`src/rtl/rf_sequencer.sv`:
```
// Register-file sequencer: zero-clears the file after reset, passes core accesses through, streams a full dump on request.
// Optional reset-time clear is enabled by defining RF_SEQ_CLEAR_EN.
module rf_sequencer (
   input  logic       CLK,
   input  logic       RESET,
   input  logic       core_regWrite,
   input  logic [2:0] core_Rs,
   input  logic [2:0] core_Rd,
   input  logic [7:0] core_writeValue,
   output logic       stall,
   input  logic       dump_req,
   output logic       dump_valid,
   input  logic       dump_ready,
   output logic [2:0] dump_idx,
   output logic [7:0] dump_data,
   output logic       dump_done,
   output logic       rf_regWrite,
   output logic [2:0] rf_Rs,
   output logic [2:0] rf_Rd,
   output logic [7:0] rf_writeValue,
   input  logic [7:0] rf_val1
);

   localparam int NREGS = 8;

   typedef enum logic [1:0] {CLEAR, RUN, DUMP} state_t;

`ifdef RF_SEQ_CLEAR_EN
   localparam state_t RESET_STATE = CLEAR;
`else
   localparam state_t RESET_STATE = RUN;
`endif

   state_t     state, next_state;
   logic [2:0] idx, next_idx;
   logic       done_q, next_done;
   logic       last_idx;

`ifdef RF_SEQ_CLEAR_EN
   logic pend, next_pend;
`endif

   assign last_idx = (idx == 3'(NREGS - 1));

   always_ff @(posedge CLK or posedge RESET) begin
      if (RESET) begin
         state  <= RESET_STATE;
         idx    <= '0;
         done_q <= 1'b0;
`ifdef RF_SEQ_CLEAR_EN
         pend   <= 1'b0;
`endif
      end else begin
         state  <= next_state;
         idx    <= next_idx;
         done_q <= next_done;
`ifdef RF_SEQ_CLEAR_EN
         pend   <= next_pend;
`endif
      end
   end

   // A dump request seen on the final clear cycle goes straight to DUMP, same as one remembered in pend.
   always_comb begin
      next_state = state;
      next_idx   = idx;
      next_done  = 1'b0;
`ifdef RF_SEQ_CLEAR_EN
      next_pend  = pend;
`endif
      case (state)
         CLEAR: begin
`ifdef RF_SEQ_CLEAR_EN
            next_idx = idx + 3'd1;
            if (dump_req)
               next_pend = 1'b1;
            if (last_idx) begin
               if (pend || dump_req) begin
                  next_state = DUMP;
                  next_pend  = 1'b0;
               end else begin
                  next_state = RUN;
               end
            end
`else
            next_state = RUN;
`endif
         end
         RUN: begin
            if (dump_req) begin
               next_state = DUMP;
               next_idx   = '0;
            end
         end
         DUMP: begin
            if (dump_ready) begin
               next_idx = idx + 3'd1;
               if (last_idx) begin
                  next_state = RUN;
                  next_done  = 1'b1;
               end
            end
         end
         default: next_state = RESET_STATE;
      endcase
   end

   // Core path is purely combinational in RUN; write enable is held off while RESET is asserted.
   always_comb begin
      rf_regWrite   = 1'b0;
      rf_Rs         = core_Rs;
      rf_Rd         = core_Rd;
      rf_writeValue = core_writeValue;
      stall         = 1'b1;
      dump_valid    = 1'b0;
      case (state)
         CLEAR: begin
            rf_regWrite   = ~RESET;
            rf_Rd         = idx;
            rf_writeValue = '0;
         end
         RUN: begin
            rf_regWrite = core_regWrite & ~RESET;
            stall       = 1'b0;
         end
         DUMP: begin
            rf_Rs      = idx;
            rf_Rd      = idx;
            dump_valid = 1'b1;
         end
         default: begin
            rf_regWrite = 1'b0;
         end
      endcase
   end

   assign dump_idx  = idx;
   assign dump_data = rf_val1;
   assign dump_done = done_q;

endmodule
```
`config.mk`:
```
export PLATFORM = ihp-sg13g2
export DESIGN_NAME = rf_sequencer
export DESIGN_NICKNAME = d
export VERILOG_FILES = /design/src/rtl/rf_sequencer.sv
export SDC_FILE = /design/constraint.sdc
export NUM_CORES = 1
export LEC_CHECK = 0
export BUFFER_PORTS_ARGS = -buffer_cell sg13g2_buf_2
export CAP_MARGIN = 30
export CORE_AREA = 18 18 81 84
export CTS_BUF_LIST = sg13g2_buf_8
export DETAILED_ROUTE_END_ITERATION = 6
export DIE_AREA = 0 0 99 102
export HOLD_SLACK_MARGIN = 0.03
export PLACE_DENSITY = 0.48
export SYNTH_ARGS = -nofsm -noshare
export SYNTH_HDL_FRONTEND = slang
export SYNTH_SLANG_ARGS = --single-unit
```
`constraint.sdc`:
```
create_clock -name CLK -period 0.8 [get_ports CLK]
set_input_delay 0.08 -clock CLK [delete_from_list [all_inputs] [get_ports CLK]]
set_output_delay 0.08 -clock CLK [all_outputs]
set_load 0.05 [all_outputs]
```
**Word-level counts from Yosys, hierarchy flattened**

Cells that the tools add are included.

- Bits in registers: 6
- Bits in latches: 0
- Bits in writable memories: 0
- ROM bits: 0
- Bits of input ports: 27
- Memories: 0

- Add/sub/neg operators: 1
- Multiply operators: 0
- Divide/modulo/power cells: 0
- Order comparisons: 0
- Eq/ne operators: 6
- Shifts and indexed selects: 0
- Mux-type cells: 16
- Bitwise logic cells: 2
- Reduce and logical (&&, ||, !) cells: 5

Operator list:

| kind | count |
|---|---|
| $mux 3 | 4 |
| $mux 8 | 1 |
| $mux 2 | 3 |
| $ne 2x2->1 const B | 3 |
| $pmux 3 s2 | 1 |
| $reduce_and 3->1 | 2 |
| $mux 1 | 5 |
| $pmux 2 s2 | 1 |
| $add 3x1->3 const B | 1 |
| $eq 3x3->1 const B | 1 |
| $eq 2x1->1 const B | 1 |
| $eq 2x2->1 const B | 1 |
| $logic_not 2->1 | 1 |
| $pmux 1 s2 | 1 |
| $reduce_bool 2->1 | 1 |
| $reduce_or 2->1 | 1 |
| $and 1x1->1 | 1 |
| $not 1->1 | 1 |

**Longest topological paths before layout**

Gate-level depths: netlist of the first run.

- Depth in word-level cells: 4
- Gate-level depth with buffers: 5

**Least setup slack after synthesis of the first run**

OpenSTA, ideal clock, no wires.

- Path kind: register to output
- Start point: reg idx[2], in the netlist dump_idx[2]
- End point: out rf_Rs[2]
- Arrival: 836 ps
- Path slack: -116 ps
- Cell stages (with the launch flop): 3
- Path buffers: 0
- Cell sequence: dfrbpq_1 inv_1 o21ai_1

- Longest elaborated chain between the ends: 1

RTL lines:

| what | RTL line | source |
|---|---|---|
| start: declaration | 35 | `logic [2:0] idx, next_idx;` |
| start signal: assignment | 55 | `idx <= next_idx;` |
| $mux 3 | 116 | `case (state)` |
| end: declaration | 18 | `output logic [2:0] rf_Rs,` |

No other way between the ends.

**Worst setup path in the final report of the first run**

- Start point: reg state[1]
- End point: out rf_writeValue[4]

- Longest elaborated chain between the ends: 2

RTL lines:

| what | RTL line | source |
|---|---|---|
| start: declaration | 34 | `state_t state, next_state;` |
| start signal: assignment | 54 | `state <= next_state;` |
| $logic_not 2->1 | 116 |  |
| $mux 8 | 116 |  |
| end: declaration | 20 | `output logic [7:0] rf_writeValue,` |

No other way between the ends.

==> results of run 1 <==
worst min path at each step:
| stage | start | end | slack (ps) | depth (start not counted) |
|---|---|---|---|---|
| floorplan | dump_req | state[1] | 200 | 2 |
| global placement | rf_val1[0] | dump_data[0] | 160 | 0 |
| detailed placement | rf_val1[0] | dump_data[0] | 160 | 0 |
| CTS | rf_val1[0] | dump_data[0] | 160 | 0 |
| global route | rf_val1[2] | dump_data[2] | 160 | 0 |
| finish | rf_val1[3] | dump_data[3] | 160 | 0 |
area by class of cell:
class                      count  area (um^2)  share of cell area
sequential                     6        301.2              0.2120
clock inverter                 1        5.443            0.003831
clock buffer                   3        70.76             0.04981
multi-input combinational     34        395.5              0.2784
timing repair buffer          48        620.5              0.4368
inverter                       4        27.22             0.01916
worst max-delay path, delay by kind of cell (launching register included):
family,cells,cell delay [ps]
buffers and inverters,3,270
flip-flops,1,190
AND/OR/NAND/NOR,2,180
power by group through the flow:
stage | clock, mW | sequential (mW) | combinational, mW
after global routing | 0.403 | 0.605 | 1.57
final | 0.374 | 0.593 | 1.49
after floorplan | 0 | 0.626 | 0.887
after global placement | 0 | 0.599 | 1.11
after detailed placement | 0 | 0.600 | 1.11
after CTS | 0.380 | 0.593 | 1.45
sequential cells by signal (all words and copies together), names as in the netlist:
name / count
state: 2
dump_done: 1
dump_idx: 3
routing by layer:
metal,track usage,up-vias
Metal5,0,-
Metal4,0.0004701,0
Metal3,0.05797,0
Metal2,0.08651,186
Metal1,-,260
through the flow:
step | instances | total power, mW | instance area, um^2
after floorplan | 53 | 1.513 | 812.9
after global placement | 86 | 1.706 | 1085
after detailed placement | 86 | 1.713 | 1085
after CTS | 93 | 2.424 | 1383
after global routing | 96 | 2.573 | 1421
final | 96 | 2.459 | 1421
cells by family (layout without fill, tap and decap cells):
group	Yosys count	count (layout)	share of synthesized area
mux	7	7	0.1573
xor+xnor	1	1	0.01798
buf+inv	13	56	0.1618
compound gates	5	5	0.05838
simple gates	21	21	0.2405
flops	6	6	0.3641
cells in the final DEF (no fill, tap or decap):
cell / count
inv_4: 1
nand2_2: 2
and2_2: 1
nor2_1: 2
nor3_2: 1
inv_1: 4
a22oi_1: 1
xnor2_1: 1
buf_4: 4
buf_1: 6
nand4_1: 2
mux2_1: 7
o21ai_1: 3
nand2b_1: 1
buf_2: 26
buf_8: 15
and4_1: 1
a21oi_1: 1
dfrbpq_2: 4
nand2_1: 1
and2_1: 10
dfrbpq_1: 2
repair_timing:
item,in CTS,in global routing
hold buffers,0,0
resized for setup,29,4
endpoints found under the setup margin,17,20
pin swaps,8,3
setup buffers,4,3
==> reports/qor.csv, run 1 <==
stage;metric;value;unit
clocking;clk buf depth;2;
grt;GRT overflow;0;
grt;vias in the first global route;472;
logic_synthesis;Syn Inst Count;53;
power_and_ir_drop;clock share of power;0.152;
drt;DR WL Metal3;1187;um
clocking;CTS tree;done;
setup_path;Worst R2R Start;state[1];
setup_path;reg-to-reg slack, setup;20;ps
final_layout;number of antenna diodes;0;
timing;Final Hold Viols;0;
setup_path;Required @ worst endpoint;720;ps
timing;final setup TNS;-284.7;ps
setup_path;WS Path Type;reg -> out;
timing;final setup violation count;9;
setup_path;CP endpoint;rf_writeValue[4];
logic_synthesis;most frequent cell after synthesis;and2_1;
logic_synthesis;Ys Warns;1;
placement;Final GP Congestion;0.4783;
grt;largest net degree at the start of global routing;9;
setup_path;Crit Path Max Fanout;8;
drt;Detailed Route WL;2461;um
die;Core ar.;0.004010;mm^2
timing;fmax;1195;MHz
clocking;H-tree depth;1;
placement;I/O Buffers;39;
run_status;status;complete, but fails checks;
logic_synthesis;post-synth net total;80;
final_layout;Area Growth Syn to Fin;75.96;%
timing;fin crit share;1.046;
logic_synthesis;Main synth FF type;dfrbpq_1;
logic_synthesis;Post-synth top cells;and2_1 (11), buf_1 (8), mux2_1 (7), dfrbpq_1 (6);
drt;post-detailed-route DRC marker count;0;
clocking;clock transition at the registers of the reported paths;20;ps
clocking;CTS buffer count;3;
drt;post-DR vias/cell;4.646;
logic_synthesis;post-synth cell types;18;
die;Rows;17;
timing;Slew Viols, Final;0;
logic_synthesis;share of the synthesized area in the top cell type;0.3641;
grt;initial antenna violation count;0;
logic_synthesis;Synth area leader;dfrbpq_1;
clocking;clk sinks;6;
power_and_ir_drop;sw power;0.9712;mW
grt;global-route wire length before repair;3708;um
drt;antenna viol nets, final;0;
timing;Slew Limit Headroom;0.9273;
setup_path;Worst Setup SP;state[1];
drt;Metal2 Wirelength;1273;um
placement;Final HPWL DP;2049;um
setup_path;worst reg-to-reg path cell count;4;
setup_path;arrival time at the worst endpoint;760;ps
power_and_ir_drop;PD cells;1731;mW/mm^2
min_path;Hold Path Class;in -> out;
setup_path;CP Launch Type;flip-flop;
clocking;root buf cell;buf_8;
grt;GRT Total Usage;0.03557;
die;die area;0.01010;mm^2
logic_synthesis;leading cell types by total area after synthesis;dfrbpq_1 (36%), mux2_1 (16%), and2_1 (12%), buf_1 (7.2%), buf_16 (5.6%);
power_and_ir_drop;power share of the combinational group;0.607;
final_layout;NumNets Final;124;
job;max-cap viol count;0;
placement;worst slack at placement;-12.51;ps
final_layout;share of cells above drive strength 1;0.5625;
logic_synthesis;sequential area share after synthesis;0.3641;
power_and_ir_drop;Leakage;175.2;nW
die;Initial Utilization;0.2014;
timing;Hold WS;160.0;ps
final_layout;fin util;0.3543;
logic_synthesis;Mapped Area;807.4;um^2
setup_path;Slowest-stage cell, CP;dfrbpq_2;
power_and_ir_drop;maximum vdd ir drop;10.64;mV
drt;Top Metal Used;Metal3;
drt;WL Metal4;0;um
logic_synthesis;syn avg cell area;15.23;um^2
setup_path;Crit. End Element;output pin;
timing;RSZ-0062 raised after global routing;yes;
die;Die X;99;um
drt;Wirelength per Cell;25.64;um
drt;DR iter-0 viols;12;
power_and_ir_drop;internal power;1.488;mW
timing;actual slew at the worst max-slew pin;182.2;ps
die;Tapcells;0;
timing;max-fanout violation count;0;
setup_path;critical path, cell by cell;buf_2, nand2b_1, buf_8, and2_1, buf_8;
die;die height;102;um
drt;1st-pass router iterations;3;
power_and_ir_drop;Switching Share;0.3949;
setup_path;reg2reg end;dump_idx[0];
drt;DR vias;446;
final_layout;# fillers;269;
timing;min Tclk post-route;836.7;ps
power_and_ir_drop;sequential share of power;0.241;
setup_path;Critical Path Most Common Cell;buf_8;
timing;Final WS setup;-36.72;ps
logic_synthesis;register bit total from synthesis;6;
clocking;later-pin clock latency in the skew report;120;ps
die;I/O pin count;56;
setup_path;CP max stage delay;190;ps
timing;Setup Skew;1.779;ps
run_status;failing checks;setup timing;
Note: power is estimated with default switching activity, not from simulation.
==> run 2: changes to the inputs <==
--- a/config.mk
+++ b/config.mk
@@ -5,6 +5,7 @@
 export SDC_FILE = /design/constraint.sdc
 export NUM_CORES = 1
 export LEC_CHECK = 0
+export ABC_AREA = 1
 export BUFFER_PORTS_ARGS = -buffer_cell sg13g2_buf_2
 export CAP_MARGIN = 30
 export CORE_AREA = 18 18 81 84
@@ -12,7 +13,8 @@
 export DETAILED_ROUTE_END_ITERATION = 6
 export DIE_AREA = 0 0 99 102
 export HOLD_SLACK_MARGIN = 0.03
-export PLACE_DENSITY = 0.48
+export PLACE_DENSITY = 0.5
 export SYNTH_ARGS = -nofsm -noshare
 export SYNTH_HDL_FRONTEND = slang
 export SYNTH_SLANG_ARGS = --single-unit
+export TNS_END_PERCENT = 30
==> reports/qor.csv, run 2 <==
stage;metric;value;unit;change
timing;Setup Skew;0.9316;ps;-0.8473 ps
drt;post-detailed-route DRC marker count;0;;unchanged
drt;post-DR vias/cell;4.752;;+2.3%
clocking;Hold-fix buffers, CTS;0;;unchanged
die;Rows;17;;unchanged
final_layout;Area Growth Syn to Fin;65.98;%;
placement;worst slack at placement;34.34;ps;+46.84 ps
clocking;later-pin clock latency in the skew report;120;ps;about the same
die;Die X;99;um;unchanged
placement;Post-DP Area;0.001192;mm^2;+9.9%
grt;GRT overflow;0;;unchanged
setup_path;Worst Path Buf+Inv;4;;+1
timing;RSZ-0062 raised after global routing;yes;;
die;Core ar.;0.004010;mm^2;unchanged
drt;1st-pass router iterations;3;;unchanged
clocking;CTS tree;done;;
setup_path;CP max stage delay;200;ps;about the same
timing;Slew Viols, Final;0;;unchanged
logic_synthesis;post-synth net total;100;;+25%
logic_synthesis;Mapped Area;880.0;um^2;+9.0%
setup_path;Crit Path Max Fanout;8;;unchanged
grt;most used routing layer;Metal2;;
grt;vias in the first global route;581;;+23%
placement;Final GP Congestion;0.5470;;+14%
grt;initial antenna violation count;0;;unchanged
final_layout;commonest non-fill, non-tap cells in the layout;buf_2 (26), nand2_1 (12), buf_8 (11);;
logic_synthesis;Syn Inst Count;73;;+38%
timing;Final Hold Viols;0;;unchanged
final_layout;commonest non-fill, non-tap cell in the layout;buf_2;;
setup_path;Crit. End Element;output pin;;
clocking;H-tree depth;1;;unchanged
logic_synthesis;most frequent cell after synthesis;nand2_1;;
logic_synthesis;Post-synth top cells;nand2_1 (12), nor2_1 (9), nor2b_1 (9), buf_1 (8), inv_1 (7);;
power_and_ir_drop;sequential share of power;0.240;;about the same
grt;routing usage on Metal2;0.08322;;-0.003291
final_layout;Non-Filler Cell Area, Final;0.001461;mm^2;+2.8%
setup_path;CP Launch Type;flip-flop;;
grt;largest net degree at the start of global routing;9;;unchanged
die;die area;0.01010;mm^2;unchanged
logic_synthesis;share of the synthesized area in the top cell type;0.3340;;-0.03004
timing;fmax;1206;MHz;+0.91%
power_and_ir_drop;Switching Share;0.4307;;+0.03572
die;I/O pin count;56;;unchanged
logic_synthesis;Synth area leader;dfrbpq_1;;
final_layout;max FFs per register;3;;unchanged
job;max-cap viol count;0;;unchanged
timing;actual slew at the worst max-slew pin;176.7;ps;-5.507 ps
setup_path;Required @ worst endpoint;720;ps;about the same
timing;min Tclk post-route;829.2;ps;-7.514 ps
grt;Metal3 usage in global routing;0.06838;;+0.01041
setup_path;WS Path Type;reg -> out;;
clocking;root buf cell;buf_8;;
clocking;CTS buffer count;3;;unchanged
power_and_ir_drop;power share of the combinational group;0.612;;+0.005
grt;global-route Metal4 utilization;0;;-0.0004701
power_and_ir_drop;Leakage;171.4;nW;-2.2%
power_and_ir_drop;Tot Pwr;2.438;mW;-0.86%
timing;max-fanout violation count;0;;unchanged
grt;GRT Total Usage;0.03765;;+0.002086
drt;DR vias;537;;+20%
drt;antenna viol nets, final;0;;unchanged
drt;DR iter-0 viols;35;;+23
die;die height;102;um;unchanged
drt;Detailed Route WL;2603;um;+5.8%
placement;Final HPWL DP;2185;um;+6.6%
setup_path;Slowest-stage cell, CP;dfrbpq_2;;
logic_synthesis;leading cell types by total area after synthesis;dfrbpq_1 (33%), nand2_1 (9.9%), nor2b_1 (9.3%), nor2_1 (7.4%), buf_1 (6.6%);;
logic_synthesis;sequential area share after synthesis;0.3340;;-0.03004
power_and_ir_drop;maximum vdd ir drop;12.17;mV;+14%
setup_path;Critical Path Most Common Cell;buf_8;;
setup_path;critical path, cell by cell;buf_8, inv_8, nor2_2, buf_8, nor2b_1, buf_4;;
grt;global-route wire length before repair;3988;um;+7.6%
die;Initial Utilization;0.2195;;+0.01810
logic_synthesis;Main synth FF type;dfrbpq_1;;
placement;I/O Buffers;39;;unchanged
setup_path;delay-heaviest family, CP;buffers and inverters;;
timing;fin crit share;1.037;;-0.009392
power_and_ir_drop;PD cells;1669;mW/mm^2;-3.6%
drt;Wirelength per Cell;23.04;um;-10%
logic_synthesis;post-synth cell types;16;;-2
clocking;clk sinks;6;;unchanged
timing;Slew Limit Headroom;0.9295;;+0.002196
die;Tapcells;0;;unchanged
timing;Final WS setup;-29.21;ps;+7.514 ps
run_status;failing checks;setup timing;;
min_path;Hold Path Class;in -> reg;;
setup_path;arrival time at the worst endpoint;750;ps;about the same
power_and_ir_drop;clock share of power;0.148;;-0.004
clocking;clk buf depth;2;;unchanged
run_status;status;complete, but fails checks;;
power_and_ir_drop;internal power;1.388;mW;-6.7%
logic_synthesis;syn avg cell area;12.05;um^2;-21%
timing;final setup violation count;6;;-3
logic_synthesis;register bit total from synthesis;6;;unchanged
power_and_ir_drop;sw power;1.050;mW;+8.1%
clocking;clock transition at the registers of the reported paths;20;ps;about the same
final_layout;share of cells above drive strength 1;0.5575;;-0.004978
final_layout;number of antenna diodes;0;;unchanged
final_layout;NumNets Final;142;;+15%
logic_synthesis;Ys Warns;1;;unchanged
run 2: cell types whose count changed in the layout (fill, tap and decap cells not counted), sizes merged, moves of 2 or more:
cell   change
nand3      +3
and2      -11
nor2b      +9
nor2       +8
a21oi      +4
nand4      -2
nand2     +12
mux2       -7
buf        -2
inv        +4
run 2: cell families after synthesis:
kind of cell	synth area share
simple gates	0.3670
buf+inv	0.1897
compound gates	0.09278
flops	0.3340
xor+xnor	0.01649
run 2: layout make-up:
type                    instances  area, um^2
multi-input cells              49       448.2
fillers                       268        2549
repair buffers                 46       577.0
flip-flops and latches          6       301.2
clock buffers                   3       70.76
inverters                       9       63.50
run 2: per-layer routing:
metal   vias up  wire, um  share of wire
Metal1      302         -              -
Metal2      231      1226           0.47
Metal3        4      1367           0.53
Metal4        0         9         0.0035
Metal5        -         0              0
run 2: through the flow:
stage	hold slack [ps]	utilization	std cells	setup TNS (ps)
floorplan	177.1	-	73	-231.1
global placement	160.2	0.2973	108	0
detailed placement	160.2	0.2973	108	0
CTS	136.1	0.3579	113	-126.0
global route	144.6	0.3643	113	-1002
finish	139.0	0.3643	113	-66.31
run 2: worst reg2reg max path, delay by kind of cell (launching register included):
kind                   cells  stage delay, ps
AOI/OAI and AO/OA          1              40
and+or+nand+nor            3             280
buffers and inverters      2             100
DFF                        1             200
run 2: repair_timing:
action | in CTS | in global routing
endpoints found under the setup margin | 11 | 19
setup buffers | 2 | 0
pin swaps | 4 | 1
resized for setup | 23 | 4
run 2: path summary, 6_finish.rpt:
check | from | to | slack (ps) | depth (start not counted)
max reg2reg | state[0] | dump_idx[1] | 50 | 6
min in group asynchronous | RESET | state[0] | 320 | 2
min reg2reg | dump_idx[1] | dump_done | 320 | 2
min | dump_ready | dump_done | 140 | 3
max | state[0] | rf_writeValue[5] | -30 | 6
max in group asynchronous | RESET | dump_idx[1] | 460 | 2
run 2: power by group through the flow:
stage / logic [mW] / registers, mW / clock network (mW)
after floorplan: 0.891 / 0.639 / 0
after global placement: 1.20 / 0.585 / 0
after detailed placement: 1.20 / 0.585 / 0
after CTS: 1.46 / 0.587 / 0.370
after global routing: 1.59 / 0.599 / 0.396
final: 1.49 / 0.586 / 0.360
